**src/rtl/fsm_key_sender.sv**
```systemverilog
// Plays a CODE_LEN-bit code as b0/b1 press pulses into a combination lock, then waits for unlock feedback.
// Registered outputs; press pulses appear the cycle after PRESS, done is high while in FIN; start ignored while busy.
module fsm_key_sender #(
    parameter int CODE_LEN    = 4,
    parameter int GAP_CYCLES  = 2,
    parameter int WAIT_CYCLES = 8
) (
    input  logic                clk,
    input  logic                reset_in,
    input  logic                start_in,
    input  logic [CODE_LEN-1:0] code_in,
    input  logic                abort_in,
    input  logic                unlock_in,
    output logic                b0_out,
    output logic                b1_out,
    output logic                busy,
    output logic                done,
    output logic                pass,
    output logic [2:0]          hex_display
);

    localparam logic [2:0] S_IDLE  = 3'd0;
    localparam logic [2:0] S_PRESS = 3'd1;
    localparam logic [2:0] S_GAP   = 3'd2;
    localparam logic [2:0] S_WAIT  = 3'd3;
    localparam logic [2:0] S_FIN   = 3'd4;

    localparam logic [2:0] LP_LEN       = 3'(CODE_LEN);
    localparam logic [3:0] LP_GAP_LAST  = 4'(GAP_CYCLES - 1);
    localparam logic [7:0] LP_WAIT_LAST = 8'(WAIT_CYCLES - 1);

    logic [2:0]          r_state, w_state;
    logic [CODE_LEN-1:0] r_shift, w_shift;
    logic [2:0]          r_cnt,   w_cnt;
    logic [3:0]          r_gap,   w_gap;
    logic [7:0]          r_wait,  w_wait;
    logic                r_b0,    w_b0;
    logic                r_b1,    w_b1;
    logic                r_busy,  w_busy;
    logic                r_done,  w_done;
    logic                r_pass,  w_pass;

    always_comb begin
        w_state = r_state;
        w_shift = r_shift;
        w_cnt   = r_cnt;
        w_gap   = r_gap;
        w_wait  = r_wait;
        w_b0    = 1'b0;
        w_b1    = 1'b0;
        w_done  = 1'b0;
        w_pass  = r_pass;
        case (r_state)
            S_IDLE: begin
                // abort wins over a simultaneous start
                if (start_in && !abort_in) begin
                    w_shift = code_in;
                    w_cnt   = 3'd0;
                    w_gap   = 4'd0;
                    w_wait  = 8'd0;
                    w_state = S_PRESS;
                end
            end
            S_PRESS: begin
                if (abort_in) begin
                    w_state = S_IDLE;
                end else begin
                    w_b1    = r_shift[CODE_LEN-1];
                    w_b0    = ~r_shift[CODE_LEN-1];
                    w_shift = r_shift << 1;
                    if (r_cnt < LP_LEN) begin
                        w_cnt = r_cnt + 3'd1;
                    end
                    w_gap   = 4'd0;
                    w_state = S_GAP;
                end
            end
            S_GAP: begin
                if (abort_in) begin
                    w_state = S_IDLE;
                end else if (r_gap == LP_GAP_LAST) begin
                    w_gap   = 4'd0;
                    w_wait  = 8'd0;
                    w_state = (r_cnt < LP_LEN) ? S_PRESS : S_WAIT;
                end else begin
                    w_gap = r_gap + 4'd1;
                end
            end
            S_WAIT: begin
                // unlock in the final wait cycle still counts as a pass
                if (abort_in) begin
                    w_state = S_IDLE;
                end else if (unlock_in) begin
                    w_pass  = 1'b1;
                    w_done  = 1'b1;
                    w_state = S_FIN;
                end else if (r_wait == LP_WAIT_LAST) begin
                    w_pass  = 1'b0;
                    w_done  = 1'b1;
                    w_state = S_FIN;
                end else begin
                    w_wait = r_wait + 8'd1;
                end
            end
            S_FIN: begin
                w_state = S_IDLE;
            end
            default: begin
                w_state = S_IDLE;
            end
        endcase
        w_busy = (w_state != S_IDLE);
    end

    always_ff @(posedge clk or posedge reset_in) begin
        if (reset_in) begin
            r_state <= S_IDLE;
            r_shift <= '0;
            r_cnt   <= 3'd0;
            r_gap   <= 4'd0;
            r_wait  <= 8'd0;
            r_b0    <= 1'b0;
            r_b1    <= 1'b0;
            r_busy  <= 1'b0;
            r_done  <= 1'b0;
            r_pass  <= 1'b0;
        end else begin
            r_state <= w_state;
            r_shift <= w_shift;
            r_cnt   <= w_cnt;
            r_gap   <= w_gap;
            r_wait  <= w_wait;
            r_b0    <= w_b0;
            r_b1    <= w_b1;
            r_busy  <= w_busy;
            r_done  <= w_done;
            r_pass  <= w_pass;
        end
    end

    assign b0_out      = r_b0;
    assign b1_out      = r_b1;
    assign busy        = r_busy;
    assign done        = r_done;
    assign pass        = r_pass;
    assign hex_display = r_cnt;

endmodule

```
**config.mk**
```make
export PLATFORM = ihp-sg13g2
export DESIGN_NAME = fsm_key_sender
export DESIGN_NICKNAME = d
export VERILOG_FILES = /design/src/rtl/fsm_key_sender.sv
export SDC_FILE = /design/constraint.sdc
export NUM_CORES = 1
export LEC_CHECK = 0
export BUFFER_PORTS_ARGS = -buffer_cell sg13g2_buf_2
export CAP_MARGIN = 20
export CORE_MARGIN = 20
export CORE_UTILIZATION = 38
export CTS_CLUSTER_SIZE = 4
export DETAILED_ROUTE_END_ITERATION = 10
export PLACE_DENSITY = 0.64
export SYNTH_ARGS = -nofsm -noshare
export SYNTH_HDL_FRONTEND = slang
export SYNTH_SLANG_ARGS = --single-unit
```
**constraint.sdc**
```tcl
create_clock -name clk -period 1.1 [get_ports clk]
set_clock_uncertainty 0.1 [all_clocks]
set_input_delay 0.165 -clock clk [delete_from_list [all_inputs] [get_ports clk]]
set_output_delay 0.165 -clock clk [all_outputs]
set_load 0.01 [all_outputs]
```
==> Implementation_results.wiki, run 1 <==
{| class="wikitable"
! Metric !! Value
|-
| Post-Syn Area || approximately 2700 µm²
|-
| End of the worst register-to-register path || r_wait[6]
|-
| Final net count || a little over 200
|-
| Maximum number of pins on one net before global-route repair || 9
|-
| GR Util All Layers || 4.025%
|-
| Number of global-route vias before repair || 1199
|-
| Starting DRT DRC Count || a little over 80
|-
| Fraction of the yosys area taken by sequential cells || about half
|-
| Skew-Pair Late Insertion Delay || 200 ps
|-
| Number of synthesized register bits || 26
|-
| Vias per inst || 6.316
|-
| Max transition margin || 90.84%
|-
| Run status || complete, no violations
|-
| Type of the most critical hold path || in2reg
|-
| Clock period minus worst slack || between 1000 and 1500 ps
|-
| Post-synth cell types || 31
|-
| N_taps || 0
|-
| Vias || roughly 1200
|-
| H-tree depth reported by CTS || 2
|-
| Synth top area cells || sg13g2_dfrbpq_1, sg13g2_o21ai_1, sg13g2_mux2_1, sg13g2_a21oi_1, sg13g2_nor3_1
|-
| Sink Count || 26
|-
| Clock Root Buffer || sg13g2_buf_4
|-
| RSZ-0062 raised after global routing || true
|-
| Final HPWL DP || about 3400 µm
|-
| Area growth, synth to finish || 11.49%
|-
| Syn avg cell area || 17.11 µm²
|-
| Worst min-delay path endpoint || r_shift[0]
|-
| Std cell rows || 21
|-
| Syn_nets || 164
|-
| Number of non-filler instances in the completed layout || slightly below 200
|-
| Most repeated cell in the gate-level netlist after synthesis || sg13g2_dfrbpq_1
|-
| Synthesized netlist cell count || roughly 160
|-
| Max FO, Critical Path || 5
|-
| Gpl congestion || 0.5098
|-
| Largest area contributor in the synthesized netlist || sg13g2_dfrbpq_1
|-
| Cell breakdown of the critical path || and4_1 > nand4_1 > or3_1 > a21oi_2
|-
| Top cell type's share of synthesized area || between 40% and 50%
|-
| Worst path setup slack after routing || around 18 ps
|-
| Number of placed cells counting well taps || about 190
|-
| Initial antenna violation count || 0
|-
| Buffers from clock root to sink, at most || 2
|-
| Highest clock rate || between 0.9 and 1 GHz
|-
| Setup crit end kind || flop
|-
| Design area || between 2000 and 3000 µm²
|-
| Fin crit share || between 90% and 100%
|-
| DR WL Metal3 || roughly 2000 µm
|-
| Area post-placement || approximately 2800 µm²
|-
| Main flop type after synthesis || sg13g2_dfrbpq_1
|-
| TritonCTS buffer count || 5
|-
| Diodes inserted || 0
|-
| Final Routed Wirelength || around 4600 µm
|-
| Die Outline Area || approximately 15000 µm²
|-
| Worst ir drop on vdd || 5.037 mV
|-
| LEAKAGE || 236.6 nW
|-
| Core outline area || between 6000 and 7000 µm²
|-
| Wire length on Metal2 || roughly 2500 µm
|-
| Setup violators final || 0
|-
| Total of max-cap violations || 0
|-
| Cells on Worst Hold Path || 3
|-
| Setup Crit Path Kind || reg2reg
|-
| Starting density of the core || around 40%
|-
| Number of primary I/O pins || 17
|-
| Final Max Tran Viols || 0
|-
| Hold-fix buffer count after cts || 0
|-
| Cell count of the worst reg-to-reg path || 4
|-
| WL Metal4 || between 90 and 100 µm
|-
| Global-route wire length before repair || 7207 µm
|-
| Number of max-fanout violations in the final report || 0
|-
| Commonest cells in the synthesized netlist || sg13g2_dfrbpq_1, sg13g2_o21ai_1, sg13g2_a21oi_1, sg13g2_nor3_1, sg13g2_inv_1
|-
| Worst r2r src || r_wait[0]
|-
| Worst-path clk slew || 60 ps
|-
| Slew of the pin with the lowest slew margin || 229.6 ps
|-
| Grt ovf || 0
|-
| Die span in y || approximately 120 µm
|-
| Data arrival, critical path || approximately 1100 ps
|-
| Proportion of layout cells with a drive suffix above 1 || about 23%
|-
| Buffers on Ports || 16
|-
| Per-cell routed wire length || roughly 24 µm
|-
| Register-to-register setup slack || around 18 ps
|-
| Max stage delay on crit path || 220 ps
|-
| Total buffers and inverters traversed by the critical path || 0
|-
| Number of warnings printed during yosys synthesis || 1
|-
| Drt first pass iters || 4
|-
| Critical path's slowest cell || sg13g2_dfrbpq_2
|-
| Category of cells accounting for the largest share of critical-path delay || simple AND/OR/NAND/NOR gates
|-
| Residual DRC count || 0
|-
| Cell area power density || around 740 nW/µm²
|-
| Hold Vio Cnt, Final || 0
|-
| Dpl ws || around 12 ps
|-
| CTS tree || done
|-
| Setup crit start kind || flop
|-
| Data required time of the worst path || between 1000 and 1500 ps
|-
| Width of the die || roughly 120 µm
|-
| Antenna violation net count after detailed routing || 0
|-
| Source of the worst hold timing path || code_in[0]
|-
| Worst hold slack || 53.88 ps
|-
| Fraction of the core area covered by cells at the end of the flow || between 40% and 50%
|}
==> final cells by class <==
type | instances | area, µm²
Timing Repair Buffer | 42 | 341.1
Sequential cell | 26 | 1286
Clock buffer | 5 | 72.58
Fill cell | 414 | 3634
Inverter | 9 | 48.99
Clock inverter | 2 | 10.89
Multi-Input combinational cell | 112 | 1198
==> layout by cell type, fill, tap and decap left out, types with 7 or more instances in the layout <==
cell              n
sg13g2_nor2_1     8
sg13g2_buf_1     22
sg13g2_nand4_1    8
sg13g2_buf_2     20
sg13g2_dfrbpq_1  19
sg13g2_mux2_1     7
sg13g2_a21oi_1   10
sg13g2_dfrbpq_2   7
sg13g2_nor3_1    10
sg13g2_inv_1     11
sg13g2_o21ai_1   20
==> sequential cells by signal, indices dropped and copies added (netlist names) <==
| register | cells |
|---|---|
| done | 1 |
| r_gap | 4 |
| r_state | 2 |
| b1_out | 1 |
| busy | 1 |
| hex_display | 3 |
| r_wait | 8 |
| b0_out | 1 |
| pass | 1 |
| r_shift | 4 |
==> per-layer routing <==
layer / share of wire [%] / GRT usage [%] / up-vias
Metal2: 55 / 9.670 / 553
Metal5: 0 / 0 / -
Metal3: 43 / 6.759 / 34
Metal4: 2.1 / 0 / 0
Metal1: - / - / 651
==> worst reg2reg max path, stage by stage, from the launching register on <==
cell,delay (ps)
sg13g2_dfrbpq_2,220
sg13g2_and4_1,190
sg13g2_nand4_1,190
sg13g2_or3_1,200
sg13g2_a21oi_2,70
==> timing repair <==
action	in CTS	in global routing
setup buffers	0	3
pin swaps	1	8
gates resized for setup	1	14
endpoints found under the setup margin	1	20
==> metrics by stage <==
| stage | TNS (ps) | power (W) |
|---|---|---|
| 3_5_place_dp | 0 | 0.001794 |
| 6_report | 0 | 0.002179 |
| 2_1_floorplan | 0 | 0.001715 |
| 4_1_cts | 0 | 0.002173 |
| 5_1_grt | -64.02 | 0.002260 |
| 3_3_place_gp | 0 | 0.001784 |
==> worst max path at each step <==
stage / cells past startpoint / slack, ps / start / to
global route: 4 / -40 / r_wait[0] / r_wait[6]
global placement: 4 / 10 / r_wait[0] / r_wait[6]
CTS: 4 / 10 / done / r_shift[1]
floorplan: 6 / 3 / done / r_state[0]
detailed placement: 6 / 10 / abort_in / r_gap[2]
finish: 4 / 20 / r_wait[0] / r_wait[6]
==> where the power goes <==
group | internal (W) | switching [W]
Sequential | 0.00143 | 0.0000458
Combinational | 0.000147 | 0.000166
Clock | 0.000174 | 0.000217
==> cells by family (layout without fill, tap and decap cells) <==
logic type / Yosys count / after routing / synth area share [%]
and+or+nand+nor: 70 / 70 / 27.09
buffers and inverters: 17 / 58 / 7.661
DFF: 26 / 26 / 48.02
muxes: 7 / 7 / 4.788
AOI/OAI and AO/OA: 35 / 35 / 12.45
Note: power is estimated with default switching activity, not from simulation.
==> inputs of run 2 (changes only) <==
--- a/config.mk
+++ b/config.mk
@@ -5,13 +5,15 @@
 export SDC_FILE = /design/constraint.sdc
 export NUM_CORES = 1
 export LEC_CHECK = 0
-export BUFFER_PORTS_ARGS = -buffer_cell sg13g2_buf_2
+export ABC_AREA = 1
 export CAP_MARGIN = 20
 export CORE_MARGIN = 20
 export CORE_UTILIZATION = 38
 export CTS_CLUSTER_SIZE = 4
 export DETAILED_ROUTE_END_ITERATION = 10
-export PLACE_DENSITY = 0.64
+export DONT_BUFFER_PORTS = 1
+export PLACE_DENSITY = 0.61
+export SETUP_SLACK_MARGIN = 0.4
 export SYNTH_ARGS = -nofsm -noshare
 export SYNTH_HDL_FRONTEND = slang
 export SYNTH_SLANG_ARGS = --single-unit
==> run 2 against run 1 <==
The flow now finishes with violations (negative setup slack); first-iteration DRC count down 8.5%; via count fell by 4.7%; area after synthesis decreased by 11%; register-to-register slack got worse by 40 ps; global-route usage increased by 0.16 points; combinational power up 67%; critical path type unchanged; largest power group unchanged.
==> Implementation_results.wiki, run 2 <==
{| class="wikitable"
! Metric !! Value
|-
| TritonCTS buffer count || 5
|-
| Fraction of the yosys area taken by sequential cells || a little over half
|-
| Cell count of the worst reg-to-reg path || 7
|-
| Syn avg cell area || 14.48 µm²
|-
| Total of max-cap violations || 0
|-
| Worst r2r src || r_wait[0]
|-
| Total net switching power || slightly below 0.0006 W
|-
| Worst ir drop on vdd || 4.226 mV
|-
| Number of synthesized register bits || 26
|-
| Run status || finished with violations
|-
| Synthesized netlist cell count || approximately 160
|-
| End of the worst register-to-register path || r_wait[6]
|-
| Max FO, Critical Path || 3
|-
| Sequential share of power || approximately 65%
|-
| Syn_nets || between 150 and 200
|-
| Largest family of logic cells by synthesized area || simple AND/OR/NAND/NOR gates
|-
| Initial antenna violation count || 0
|-
| H-tree depth reported by CTS || 2
|-
| Final HPWL DP || slightly below 3000 µm
|-
| GR Util All Layers || around 4.2%
|-
| Std cell rows || 20
|-
| Top library cells by usage in the layout, fill and taps aside || sg13g2_buf_1, sg13g2_inv_1, sg13g2_dfrbpq_1
|-
| Worst-path clk slew || 50 ps
|-
| Synthesized-area fraction occupied by and/or/nand/nor cells || 28.59%
|-
| Source of the worst hold timing path || unlock_in
|-
| CTS tree || done
|-
| Largest area contributor in the synthesized netlist || sg13g2_dfrbpq_1
|-
| Xor/xnor cell area share of the yosys netlist || between 1 and 1.5%
|-
| Synth top area cells || sg13g2_dfrbpq_1, sg13g2_nand2_1, sg13g2_inv_1, sg13g2_nor2_1, sg13g2_nand3_1
|-
| Register-to-register setup slack || -20 ps
|-
| Post-Syn Area || between 2000 and 2500 µm²
|-
| Die span in y || ~120 µm
|-
| Antenna violation net count after detailed routing || 0
|-
| Final Routed Wirelength || roughly 4300 µm
|-
| Total Power || between 0.002 and 0.003 W
|-
| Post-synth cell types || 18
|-
| Pint || around 0.002 W
|-
| Setup crit start kind || flop
|-
| Largest register FFs || 8
|-
| First element of the critical path || r_wait[0]
|-
| Die Outline Area || 14120 µm²
|-
| Drt first pass iters || 4
|-
| Most common cell after layout, fill and taps aside || sg13g2_buf_1
|-
| Cell area power density || about 840 nW/µm²
|-
| Per-cell routed wire length || 20.17 µm
|-
| Clock share of power || roughly 15%
|-
| Leading registers by flop count || r_wait: 8 flops, r_gap: 4 flops, r_shift: 4 flops
|-
| Setup Crit Path Kind || reg2reg
|-
| Comb power frac || between 20 and 25%
|-
| Gpl congestion || ~0.48
|-
| Fin crit share || 102.2%
|-
| Number of non-filler instances in the completed layout || 214
|-
| Fraction of the core area covered by cells at the end of the flow || between 50% and 60%
|-
| Core outline area || approximately 5900 µm²
|-
| Global-route wire length before repair || ~6500 µm
|-
| Main flop type after synthesis || sg13g2_dfrbpq_1
|-
| Diodes inserted || 0
|-
| Most repeated cell in the gate-level netlist after synthesis || sg13g2_nand2_1
|-
| Width of the die || ~120 µm
|-
| Hold Vio Cnt, Final || 0
|-
| Top cell type's share of synthesized area || a little over half
|-
| N_taps || 0
|-
| End point of the critical path || r_wait[6]
|-
| Setup violators final || 1
|-
| Mux share of post-synthesis cell area || 0%
|-
| Starting density of the core || roughly two fifths
|-
| Proportion of layout cells with a drive suffix above 1 || a little under a third
|-
| Max transition margin || between 90% and 100%
|-
| Number of primary I/O pins || 17
|-
| Area growth, synth to finish || 28.75%
|-
| Number of global-route vias before repair || between 1000 and 1500
|-
| Design area || around 3000 µm²
|-
| Clock period minus worst slack || 1124 ps
|-
| Area post-placement || approximately 2500 µm²
|-
| Number of placed cells counting well taps || 184
|-
| Grt ovf || 0
|-
| Highest clock rate || between 0.8 and 0.9 GHz
|-
| Residual DRC count || 0
|-
| Starting DRT DRC Count || 75
|-
| LEAKAGE || between 150 and 200 nW
|-
| Skew-Pair Late Insertion Delay || roughly 200 ps
|-
| Number of max-fanout violations in the final report || 0
|-
| Number of warnings printed during yosys synthesis || 1
|-
| Vias || around 1200
|-
| Clock Root Buffer || sg13g2_buf_4
|-
| Switching Fraction || about 23%
|-
| Final net count || ~220
|-
| Data arrival, critical path || 1110 ps
|-
| Data required time of the worst path || about 1100 ps
|-
| Setup crit end kind || flop
|-
| Vias per inst || ~5.5
|-
| Commonest cells in the synthesized netlist || sg13g2_nand2_1, sg13g2_inv_1, sg13g2_dfrbpq_1, sg13g2_nor2_1, sg13g2_nand3_1
|-
| Buffers from clock root to sink, at most || 2
|-
| Failing checks || negative setup slack
|-
| Most flop-heavy register || r_wait
|-
| Worst path setup slack after routing || -24.18 ps
|-
| Sink Count || 26
|-
| Maximum number of pins on one net before global-route repair || 9
|-
| RSZ-0062 raised after global routing || true
|-
| Slew of the pin with the lowest slew margin || about 200 ps
|-
| Type of the most critical hold path || in2reg
|-
| Number of filler cells placed in the layout || roughly 340
|-
| Buffers on Ports || 0
|-
| Compound-Gate Fraction of Synth Area || 9.224%
|-
| Final Max Tran Viols || 0
|}
## run 2: timing repair
item	4_1_cts	5_1_grt
endpoints found under the setup margin	31	30
gates resized for setup	25	32
endpoints found under the hold margin	2	0
hold buffers	2	0
setup buffers	10	11
pin swaps	12	11
## run 2: worst min path at each step
stage / end / cells after the start
floorplan: b0_out / 1
global placement: b0_out / 1
detailed placement: b0_out / 1
CTS: pass / 2
global route: pass / 2
finish: pass / 2
## run 2: logic make-up (layout without fill, tap and decap cells)
logic type,count (synthesis),count (layout)
compound gates,24,24
xor+xnor,2,2
buf+inv,29,80
flops,26,26
simple gates,82,82
## run 2: per-stage QoR
step	worst slack (ps)	hold slack, ps	TNS [ps]
after floorplan	7.724	141.7	0
after global placement	25.84	152.8	0
after detailed placement	23.22	164.5	0
after CTS	44.95	3.978	0
after global routing	-77.36	3.865	-391.8
final	-24.18	8.032	-24.18
## run 2: layout make-up
class | count | area [µm²] | area share [%]
inverters | 29 | 183.3 | 6.030
repair buffers | 44 | 437.3 | 14.39
flip-flops and latches | 26 | 1288 | 42.39
clock buffers | 5 | 72.58 | 2.388
clock inverters | 2 | 10.89 | 0.3582
multi-input cells | 108 | 1047 | 34.45
## run 2: per-layer routing
metal	vias to the layer above	GRT usage [%]	wire [µm]
Metal1	642	-	-
Metal2	522	10.53	2466
Metal3	16	6.706	1801
Metal4	0	0	49
Metal5	-	0	0
## run 2: worst max-delay path: stages, from the launching register on
cell             delay, ps
sg13g2_dfrbpq_1        190
sg13g2_nand3_1         120
sg13g2_buf_1           130
sg13g2_nor3_2          110
sg13g2_inv_1            70
sg13g2_a21oi_1         100
sg13g2_nand3_1         140
sg13g2_nand2_2          50
## run 2: power groups by stage
stage | sequential (W) | combinational [W] | clock (W)
2_1_floorplan | 0.00164 | 0.000247 | 0
3_3_place_gp | 0.00165 | 0.000363 | 0
3_5_place_dp | 0.00166 | 0.000369 | 0
4_1_cts | 0.00165 | 0.000428 | 0.000391
5_1_grt | 0.00168 | 0.000576 | 0.000423
6_report | 0.00166 | 0.000524 | 0.000381
